### config.mk
export PLATFORM = asap7
export DESIGN_NAME = gcm_ae_hw_1x8_hls_deadlock_report
export DESIGN_NICKNAME = d
export VERILOG_FILES = /design/src/rtl/gcm_ae_hw_1x8_hls_deadlock_report_pkg.sv /design/src/rtl/gcm_ae_hw_1x8_hls_deadlock_persist_cnt.sv /design/src/rtl/gcm_ae_hw_1x8_hls_deadlock_report.sv
export SDC_FILE = /design/constraint.sdc
export NUM_CORES = 1
export LEC_CHECK = 0
export ABC_AREA = 0
export BUFFER_PORTS_ARGS = -buffer_cell BUFx2_ASAP7_75t_R
export CAP_MARGIN = 20
export CELL_PAD_IN_SITES_DETAIL_PLACEMENT = 0
export CELL_PAD_IN_SITES_GLOBAL_PLACEMENT = 1
export CORE_MARGIN = 1.2
export CORE_UTILIZATION = 44
export CORNER = BC
export CTS_BUF_LIST = BUFx8_ASAP7_75t_R
export DETAILED_ROUTE_END_ITERATION = 16
export PLACE_DENSITY_LB_ADDON = 0.1
export RECOVER_POWER = 25
export REMOVE_ABC_BUFFERS = 1
export SKIP_LAST_GASP = 1
export SYNTH_ARGS = -nofsm -noshare
export SYNTH_HDL_FRONTEND = slang
export SYNTH_SLANG_ARGS = --single-unit
### constraint.sdc
# times in ps, capacitances in fF
create_clock -name clock -period 270 [get_ports clock]
set_input_delay 13.5 -clock clock [delete_from_list [all_inputs] [get_ports clock]]
set_output_delay 13.5 -clock clock [all_outputs]
set_load 0.5 [all_outputs]
### src/rtl/gcm_ae_hw_1x8_hls_deadlock_report_pkg.sv
`default_nettype none
// +--------------------------------------------------------------------+
// | gcm_ae_hw_1x8_hls_deadlock_report_pkg                              |
// | Shared types/constants for the deadlock report block. Rev 1.0      |
// +--------------------------------------------------------------------+
package gcm_ae_hw_1x8_hls_deadlock_report_pkg;

  typedef enum logic [1:0] {
    ST_IDLE      = 2'd0,
    ST_SUSPECT   = 2'd1,
    ST_CONFIRMED = 2'd2
  } state_t;

  localparam int DEFAULT_THRESHOLD = 16;
  localparam int DEFAULT_NUM_AXIS  = 7;

  function automatic int cnt_width(input int thr);
    return $clog2(thr + 1);
  endfunction

endpackage
`default_nettype wire

### src/rtl/gcm_ae_hw_1x8_hls_deadlock_persist_cnt.sv
`default_nettype none
// +--------------------------------------------------------------------+
// | gcm_ae_hw_1x8_hls_deadlock_persist_cnt                             |
// | Saturating persistence counter with terminal-count flag. Rev 1.0   |
// +--------------------------------------------------------------------+
module gcm_ae_hw_1x8_hls_deadlock_persist_cnt #(
  parameter int THRESHOLD = 16,
  parameter int CW        = 5
) (
  input  logic clock,
  input  logic reset,
  input  logic i_inc,
  input  logic i_clr,
  output logic o_tc
);

  logic [CW-1:0] r_cnt;

  always_ff @(posedge clock) begin
    if (reset || i_clr) begin
      r_cnt <= '0;
    end else if (i_inc && (r_cnt != CW'(THRESHOLD))) begin
      r_cnt <= r_cnt + 1'b1;
    end
  end

  // High when the next increment is the THRESHOLD-th consecutive sample.
  assign o_tc = (r_cnt == CW'(THRESHOLD - 1));

endmodule
`default_nettype wire

### src/rtl/gcm_ae_hw_1x8_hls_deadlock_report.sv
`default_nettype none
// +--------------------------------------------------------------------+
// | gcm_ae_hw_1x8_hls_deadlock_report                                  |
// | Confirms persistent monitor blocking and latches a deadlock report.|
// | Optional timestamp: GCM_DEADLOCK_REPORT_TIMESTAMP_EN. Rev 1.0      |
// +--------------------------------------------------------------------+
module gcm_ae_hw_1x8_hls_deadlock_report
  import gcm_ae_hw_1x8_hls_deadlock_report_pkg::*;
#(
  parameter int THRESHOLD = DEFAULT_THRESHOLD,
  parameter int NUM_AXIS  = DEFAULT_NUM_AXIS
) (
  input  logic                clock,
  input  logic                reset,
  input  logic                block,
  input  logic [NUM_AXIS-1:0] axis_block_sigs,
  input  logic                clear_i,
  output logic                deadlock_o,
  output logic                report_valid_o,
  output logic [NUM_AXIS-1:0] deadlock_axis_o,
  output logic [7:0]          deadlock_cnt_o
`ifdef GCM_DEADLOCK_REPORT_TIMESTAMP_EN
  ,
  output logic [31:0]         timestamp_o
`endif
);

  localparam int CW = cnt_width(THRESHOLD);

  state_t              r_state;
  state_t              w_next_state;
  logic                w_active;
  logic                w_inc;
  logic                w_clr;
  logic                w_tc;
  logic                w_confirm;
  logic                r_deadlock;
  logic                r_report_valid;
  logic [NUM_AXIS-1:0] r_axis;
  logic [7:0]          r_cnt;

  assign w_active  = (r_state != ST_CONFIRMED);
  assign w_inc     = w_active && block && !clear_i;
  assign w_clr     = clear_i || (w_active && !block);
  // A clear on the confirming sample wins: no report is raised.
  assign w_confirm = w_active && block && !clear_i && w_tc;

  gcm_ae_hw_1x8_hls_deadlock_persist_cnt #(
    .THRESHOLD (THRESHOLD),
    .CW        (CW)
  ) u_persist_cnt (
    .clock (clock),
    .reset (reset),
    .i_inc (w_inc),
    .i_clr (w_clr),
    .o_tc  (w_tc)
  );

  always_ff @(posedge clock) begin
    if (reset) begin
      r_state <= ST_IDLE;
    end else begin
      r_state <= w_next_state;
    end
  end

  always_comb begin
    w_next_state = r_state;
    unique case (r_state)
      ST_IDLE, ST_SUSPECT: begin
        if (clear_i || !block) begin
          w_next_state = ST_IDLE;
        end else if (w_tc) begin
          w_next_state = ST_CONFIRMED;
        end else begin
          w_next_state = ST_SUSPECT;
        end
      end
      ST_CONFIRMED: begin
        if (clear_i) begin
          w_next_state = ST_IDLE;
        end
      end
      default: w_next_state = ST_IDLE;
    endcase
  end

  always_ff @(posedge clock) begin
    if (reset) begin
      r_deadlock     <= 1'b0;
      r_report_valid <= 1'b0;
      r_axis         <= '0;
      r_cnt          <= '0;
    end else begin
      r_report_valid <= w_confirm;
      if (w_confirm) begin
        r_deadlock <= 1'b1;
        r_axis     <= axis_block_sigs;
        if (r_cnt != 8'hFF) begin
          r_cnt <= r_cnt + 8'd1;
        end
      end else if (clear_i) begin
        r_deadlock <= 1'b0;
        r_axis     <= '0;
      end
    end
  end

  assign deadlock_o      = r_deadlock;
  assign report_valid_o  = r_report_valid;
  assign deadlock_axis_o = r_axis;
  assign deadlock_cnt_o  = r_cnt;

`ifdef GCM_DEADLOCK_REPORT_TIMESTAMP_EN
  logic [31:0] r_cycle;
  logic [31:0] r_timestamp;

  always_ff @(posedge clock) begin
    if (reset) begin
      r_cycle     <= '0;
      r_timestamp <= '0;
    end else begin
      r_cycle <= r_cycle + 32'd1;
      if (w_confirm) begin
        r_timestamp <= r_cycle;
      end else if (clear_i) begin
        r_timestamp <= '0;
      end
    end
  end

  assign timestamp_o = r_timestamp;
`endif

endmodule
`default_nettype wire
==> metrics.md, run 1 <==
| Metric | Value |
|---|---|
| Outcome | completed |
| Yosys warns | 1 |
| Reg-to-reg setup timing slack | 72 ps |
| Reg2reg end | deadlock_cnt_o[6] |
| Routability cong. | 0.480 |
| CTS Root Cell | BUFx8 |
| Worst Max-Slew Pin Slew | 87.7 ps |
| Max clock buf depth | 2 |
| Fin. Hold Viols | 0 |
| Placement Rows | 22 |
| Routed vias/inst | 6.34 |
| WP data arrival | 231 ps |
| Avg Cell Area, Syn | 0.138 um^2 |
| H-tree lvl count | 1 |
| P&R area growth vs syn | 25.0% |
| CP max FO | 7 |
| Share of the synthesized area in the top cell type | 42.3% |
| DRT Wirelength | 324 um |
| Ys async rst share | 0% |
| Worst setup EP type | register |
| Min cycle time layout | 198 ps |
| Layout Nets | 167 |
| Post-CTS Setup Bufs | 0 |
| Max-slew violation count | 0 |
| RSZ-0062 raised after global routing | false |
| Worst slew margin | 72.6% |
| Crit path to | deadlock_cnt_o[6] |
| Mapped Area | 16.5 um^2 |
| Share of layout cells above drive strength 1 | 40.0% |
| Top_reg_cell synth | DFFHQNx1 |
| CTS tree | built |
| LEAKAGE | 0.0117 uW |
| F_max | 5.05 GHz |
| Vias in the first global route | 1262 |
| Antenna diode instance count | 0 |
| Final setup skew | 1.63 ps |
| Placeable Area | 35.9 um^2 |
| Worst R2R Start | deadlock_cnt_o[0] |
| Post-CTS Hold Fix Bufs | 9 |
| CP Launch Point | deadlock_cnt_o[0] |
| Synth top area cells | DFFHQNx1 42%, AO32x1 6.3%, INVx1 5.8% |
| Routed length per instance | 1.63 um |
| I/O pins | 28 |
| Largest net degree at the start of global routing | 16 |
| Fill cells | 208 |
| Routed Antenna Nets | 0 |
| Clk slew on worst S/H paths | 13 ps |
| Leading area contributor after synthesis | DFFHQNx1 |
| Fin cells | 199 |
| Post-synthesis sequential area ratio | 42.3% |
| Highest ir drop seen on vdd | 3.65 mV |
| Tcrit/Tclk final | 73.3% |
| Die Footprint | 72.7 um^2 |
| Starting density of the core | 46.0% |
| Tot GR Track Use | 5.71% |
| 1st-pass router iterations | 2 |
| TritonCTS Buffers | 3 |
| Worst-skew pair later-pin latency | 35 ps |
| Global-route wire length before repair | 519 um |
| Worst EP required | 303 ps |
| PwrDens | 11900 nW/um^2 |
| Setup Total Neg Slack | 0 ps |
| CTS sink count | 24 |
| Via count | 1261 |
| Count leader, synth | DFFHQNx1 |
| Startpoint Class | register |
| Dpl hpwl | 250 um |
| Most frequent cells after synthesis | 24 x DFFHQNx1, 22 x INVx1, 9 x AO32x1 |
| Inst Count DP | 186 |
| Number of register bits inferred by synthesis | 24 |
| Netlist cell types | 26 |
| # port buffers | 27 |
| Synth Instances | 120 |
| HP Class | primary input to register |
| Iter 0 DRT Violations | 31 |
| Drc violations | 0 |
| Gr ovfl total | 0 |
| PostCTS Resize Cnt | 0 |
| Final setup vio count | 0 |
| WS Path Type | register to register |
| Chip Width | 8.53 um |
| Reg2reg path depth | 4 |
| Die Height | 8.53 um |
| Max Cap Viol | 0 |
## cell usage in the layout (no fill, tap or decap), drive strengths merged
master and instances:
AOI211 2, OA211 6, INV 23, NOR2 5, OR3 6, AOI221 1, AND2 2, AND3 5
AO211 1, AND4 1, AO32 9, AOI21 3, AO21 3, OR4 3, AND5 3, OR2 2
DFFHQN 24, OA21 5, OAI21 2, BUF 39, OR5 4, NOR3 2, AO31 4
## state kept, by name, indices dropped and copies added, names as in the netlist
| register | flops |
|---|---|
| deadlock_cnt_o | 8 |
| deadlock_axis_o | 7 |
| u_persist_cnt.r_cnt | 5 |
| r_state | 2 |
| deadlock_o | 1 |
| report_valid_o | 1 |
## how the worst min path moves through the flow
stage                      from           endpoint  slack [ps]  depth (start not counted)
after floorplan           reset  deadlock_cnt_o[5]           8                          1
after global placement    reset  deadlock_cnt_o[5]          29                          2
after detailed placement  reset  deadlock_cnt_o[5]          29                          2
after CTS                 reset  deadlock_cnt_o[5]           2                          3
after global routing      reset  deadlock_cnt_o[5]           3                          3
final                     reset  deadlock_cnt_o[5]           2                          3
## report_power, final
part	total (uW)	leakage, uW	switching, uW	internal (uW)
clock	96.3	0.000506	43.8	52.5
sequential	135	0.00396	0.535	134
combinational	14.5	0.00727	7.95	6.59
total	246	0.0117	52.3	193
## per-stage QoR
stage               instance area (um^2)  hold slack, ps  setup WS [ps]  total power (uW)  utilization, %
floorplan                           16.2            8.23           73.7               145               -
global route                        20.7            3.33           70.0               252            57.5
finish                              20.7            2.03           72.0               246            57.5
CTS                                 20.7            2.32           73.0               247            57.5
detailed placement                  19.4            28.7           67.8               151            54.1
global placement                    19.4            28.6           69.5               151            54.1
## kinds of logic (layout without fill, tap and decap cells)
family / Yosys count / after routing / synth area share [%]
AOI/OAI and AO/OA: 36 / 36 / 29.2
buffers and inverters: 27 / 62 / 8.02
DFF: 24 / 24 / 42.3
and+or+nand+nor: 33 / 33 / 20.5
## per-layer routing
layer  track usage (%)  wire [um]  vias to the layer above
M7                   0          0                        -
M6                   0          0                        0
M4                1.70         22                       24
M5                2.70         20                        0
M3                11.6        161                       56
M2                11.8        120                      668
M1                   -          -                      513
## critical path, cell delays in order (launching register included)
cell and delay (ps):
DFFHQNx1 52, OR4x2 45, OR5x1 40, OR5x1 33
OA211x2 26
## final cells by class
class                      instances  area (um^2)  share of cell area, %
tap                               44         1.28                   6.21
multi-input combinational         69         8.21                   39.7
clock inverter                     1       0.0729                  0.353
clock buffer                       3        0.525                   2.54
sequential                        24         7.00                   33.9
inverter                          22        0.962                   4.65
timing repair buffer              36         2.62                   12.7
No activity file was read; power rests on OpenSTA's default activity.
==> inputs of run 2 (changes only) <==
CORE_UTILIZATION = 40   (was 44)
clock period = 170 ps   (was 270 ps; I/O delays follow)
==> run 2 against run 1 <==
Power grew 62%. Largest cell class unchanged. Sequential power grew 59%. Global-route usage grew 0.22 points. Via count grew 10%. Combinational power grew 110%. Worst hold slack lost 1.2 ps. Non-clock buffer count grew 27. Die area grew 7.2%. Sequential share of layout area shrank 3.4 points. Maximum frequency grew 18%. Routed wire length grew 13%.
==> metrics.md, run 2 (synthesis results as in run 1) <==
| Metric | Value |
|---|---|
| Worst EP required | 204 ps |
| DRT Wirelength | 365 um |
| Final setup vio count | 0 |
| Die Height | 8.83 um |
| Via count | 1393 |
| Highest ir drop seen on vdd | 6.48 mV |
| Gr ovfl total | 0 |
| Most frequent cells in the layout | 45 x BUFx2, 24 x DFFHQNx1, 22 x INVx1 |
| Share of layout cells above drive strength 1 | 49.5% |
| H-tree lvl count | 1 |
| Worst-skew pair later-pin latency | 36 ps |
| P&R area growth vs syn | 39.0% |
| Chip Width | 8.83 um |
| WS Path Type | register to register |
| Startpoint Class | register |
| Setup ws final | 2.21 ps |
| PwrDens | 17400 nW/um^2 |
| CTS Root Cell | BUFx8 |
| Largest net degree at the start of global routing | 15 |
| Die Footprint | 78.0 um^2 |
| Clk slew on worst S/H paths | 14 ps |
| Max-slew violation count | 0 |
| HP Class | primary input to register |
| RSZ-0062 raised after global routing | false |
| Routability cong. | 0.486 |
| Routed vias/inst | 6.11 |
| Max Cap Viol | 0 |
| Layout Nets | 194 |
| WP data arrival | 202 ps |
| Vias in the first global route | 1384 |
| F_max | 5.96 GHz |
| Antenna diode instance count | 0 |
| 1st-pass router iterations | 2 |
| Place WS | -8.10 ps |
| I/O pins | 28 |
| WL M3 | 180 um |
| Dpl hpwl | 285 um |
| Outcome | completed |
| Worst slew margin | 83.4% |
| Routed length per instance | 1.60 um |
| Min cycle time layout | 168 ps |
| Most common cell after layout, fill and taps aside | BUFx2 |
| Max clock buf depth | 2 |
| Iter 0 DRT Violations | 16 |
| Worst Max-Slew Pin Slew | 53.2 ps |
| TritonCTS Buffers | 3 |
| M4 routed WL | 18 um |
| Largest register FFs | 8 |
| Fin. Hold Viols | 0 |
| Worst setup EP type | register |
| Tcrit/Tclk final | 98.7% |
| # port buffers | 27 |
| Hold_ws | 0.805 ps |
| Global-route wire length before repair | 597 um |
| Drc violations | 0 |
| Top sig layer | M5 |
| Final setup skew | 2.40 ps |
| CTS tree | built |
| Starting density of the core | 41.8% |
| Final core area utilization | 58.1% |
| Tot GR Track Use | 5.93% |
| CTS sink count | 24 |
| LEAKAGE | 0.0147 uW |
| M2 wire length | 142 um |
| CP max FO | 2 |
| Placement Rows | 23 |
| Routed Antenna Nets | 0 |
| Placeable Area | 39.6 um^2 |
run 2: timing repair:
action                                  in CTS  in global routing
endpoints found under the setup margin       2                  1
hold buffers                                16                  2
resized for setup                            0                  1
setup buffers                                1                  1
endpoints found under the hold margin       11                  2
run 2: metal layers:
layer | global-route usage, % | vias to the layer above
M2 | 12.3 | 737
M3 | 12.3 | 65
M4 | 1.16 | 24
M5 | 2.98 | 0
M7 | 0 | -
M1 | - | 567
M6 | 0 | 0
run 2: through the flow:
stage	area (um^2)	TNS (ps)	cells	total power (uW)
after floorplan	16.2	-85.1	115	231
after global placement	20.9	-4.34	204	242
after detailed placement	20.9	-11.6	204	242
after CTS	22.7	0	225	399
after global routing	23.0	0	228	407
final	23.0	0	228	399
run 2: cell type report:
class                   instances  area [um^2]
well taps                      46         1.34
repair buffers                 63         4.86
inverters                      22        0.962
clock buffers                   3        0.525
fillers                       233         16.6
flip-flops and latches         24         7.00
clock inverters                 1       0.0729
multi-input cells              69         8.22
run 2: worst max-delay path, stage by stage (launching register included):
cell and delay (ps):
DFFHQNx1 39, OR4x2 34, OR5x1 36, OR5x1 32, OA211x2 26
run 2: worst paths after layout:
check,startpoint,end,slack (ps),depth (start not counted)
worst max register to register,deadlock_cnt_o[3],deadlock_cnt_o[6],2,4
worst min register to register,r_state[1],r_state[0],42,1
worst min-delay path,reset,deadlock_cnt_o[4],0.8,3
worst max-delay path,deadlock_cnt_o[3],deadlock_cnt_o[6],2,4
run 2: power by group:
group	internal, uW	switching [uW]
registers	213	0.583
logic	15.8	14.4
clock network	83.4	71.6
==> inputs of run 3 (changes only) <==
PLACE_DENSITY = 0.9   (was not set)
PLACE_DENSITY_LB_ADDON = not set   (was 0.1)
==> run 3 against run 2 <==
Final cell count fell by 4.8%. Global-route usage fell by 0.21 points. Power fell by 4.7%. Sequential share of layout area rose by 1.1 points. Setup slack got worse by 0.10 ps. Non-clock buffer count fell by 10. Critical path depth did not move. Maximum frequency barely moved. Worst hold slack got worse by 0.78 ps. Critical path type unchanged. Critical endpoint unchanged. Largest cell class unchanged. Highest routed layer unchanged.
==> metrics.md, run 3 (synthesis results as in run 1) <==
| Metric | Value |
|---|---|
| Iter 0 DRT Violations | 19 |
| Routability cong. | 0.518 |
| Largest register FFs | 8 |
| Worst EP required | 203 ps |
| P&R area growth vs syn | 33.9% |
| Worst Max-Slew Pin Slew | 60.3 ps |
| Tot GR Track Use | 5.72% |
| Max Cap Viol | 0 |
| Outcome | completed |
| F_max | 5.96 GHz |
| Chip Width | 8.83 um |
| Place WS | -4.11 ps |
| Final setup skew | 1.47 ps |
| Clk slew on worst S/H paths | 12 ps |
| Inst Count DP | 204 |
| Drc violations | 0 |
| Worst setup EP type | register |
| CTS tree | built |
| 1st-pass router iterations | 3 |
| Fill cells | 186 |
| I/O pins | 28 |
| Antenna diode instance count | 0 |
| LEAKAGE | 0.0141 uW |
| Die Height | 8.83 um |
| CTS Root Cell | BUFx8 |
| Fin. Hold Viols | 0 |
| Setup ws final | 2.10 ps |
| Post-CTS Setup Bufs | 0 |
| Routed length per instance | 1.61 um |
| Max-slew violation count | 0 |
| Routed Antenna Nets | 0 |
| Placement Rows | 23 |
| Largest net degree at the start of global routing | 15 |
| PwrDens | 17200 nW/um^2 |
| Share of layout cells above drive strength 1 | 46.2% |
| Starting density of the core | 41.8% |
| Gr ovfl total | 0 |
| RSZ-0062 raised after global routing | false |
| Vias in the first global route | 1326 |
| Most common cell after layout, fill and taps aside | BUFx2 |
| DRT Wirelength | 350 um |
| Tcrit/Tclk final | 98.8% |
| H-tree lvl count | 1 |
| Min cycle time layout | 168 ps |
| Placeable Area | 39.6 um^2 |
| Fin cells | 217 |
| Startpoint Class | register |
| # port buffers | 27 |
| Routed vias/inst | 6.19 |
| HP Class | primary input to register |
| Highest ir drop seen on vdd | 6.40 mV |
| CTS sink count | 24 |
| WS Path Type | register to register |
| WP data arrival | 201 ps |
| Dpl hpwl | 272 um |
| TritonCTS Buffers | 3 |
| Layout Nets | 184 |
| Global-route wire length before repair | 574 um |
| Most frequent cells in the layout | 37 x BUFx2, 24 x DFFHQNx1, 22 x INVx1 |
| Via count | 1344 |
| CP max FO | 2 |
| Die Footprint | 78.0 um^2 |
| Max clock buf depth | 2 |
| Worst-skew pair later-pin latency | 34 ps |
| Final setup vio count | 0 |
| Setup Total Neg Slack | 0 ps |
| Worst slew margin | 81.1% |
==> run 3: cell types whose count changed in the layout (fill, tap and decap cells not counted) <==
cell | before | now
BUFx2 | 45 | 37
BUFx3 | 18 | 16
INVx3 | 1 | 0
==> run 3: final timing paths <==
| kind | start | end | slack, ps | depth (start not counted) |
|---|---|---|---|---|
| setup reg to reg | deadlock_cnt_o[3] | deadlock_cnt_o[6] | 2 | 4 |
| hold reg to reg | r_state[1] | r_state[0] | 43 | 1 |
| hold / removal | block | r_state[0] | 0.02 | 3 |
| setup / recovery | deadlock_cnt_o[3] | deadlock_cnt_o[6] | 2 | 4 |
==> run 3: where the power goes <==
part | internal, uW | total (uW) | switching, uW
clock network | 80.3 | 141 | 60.2
registers | 214 | 214 | 0.583
logic | 12.2 | 25.4 | 13.2
==> run 3: routing by layer <==
layer / vias to the layer above / wire length (um) / GRT usage [%]
M1: 546 / - / -
M2: 708 / 123 / 11.6
M3: 76 / 178 / 12.4
M4: 14 / 36 / 2.17
M5: 0 / 11 / 1.43
M6: 0 / 0 / 0
M7: - / 0 / 0
==> run 3: worst max-delay path: stages (launching register included) <==
cell and delay (ps):
DFFHQNx1 38, OR4x2 34, OR5x1 36, OR5x1 33, OA211x2 26
==> run 3: through the flow <==
step | total power, uW | instance area [um^2] | utilization, % | hold slack [ps]
final | 380 | 22.1 | 56.0 | 0.0219
after CTS | 383 | 22.1 | 55.9 | 0.121
after detailed placement | 241 | 20.9 | 52.8 | 23.9
after global placement | 241 | 20.9 | 52.8 | 23.2
after global routing | 390 | 22.1 | 56.0 | 0.168
after floorplan | 231 | 16.2 | - | 3.23
==> run 3: final cells by class <==
cell class,instances,area (um^2),area share (%)
Sequential cell,24,7.00,31.6
Inverter,22,0.962,4.34
Timing Repair Buffer,53,4.10,18.5
Tap cell,46,1.34,6.06
Clock buffer,3,0.525,2.37
Multi-Input combinational cell,69,8.22,37.1
==> run 3: timing repair <==
action | CTS | global route
setup endpoints to repair | 0 | 1
resized for setup | 0 | 1
hold buffers | 10 | 0
hold endpoints to repair | 10 | 0
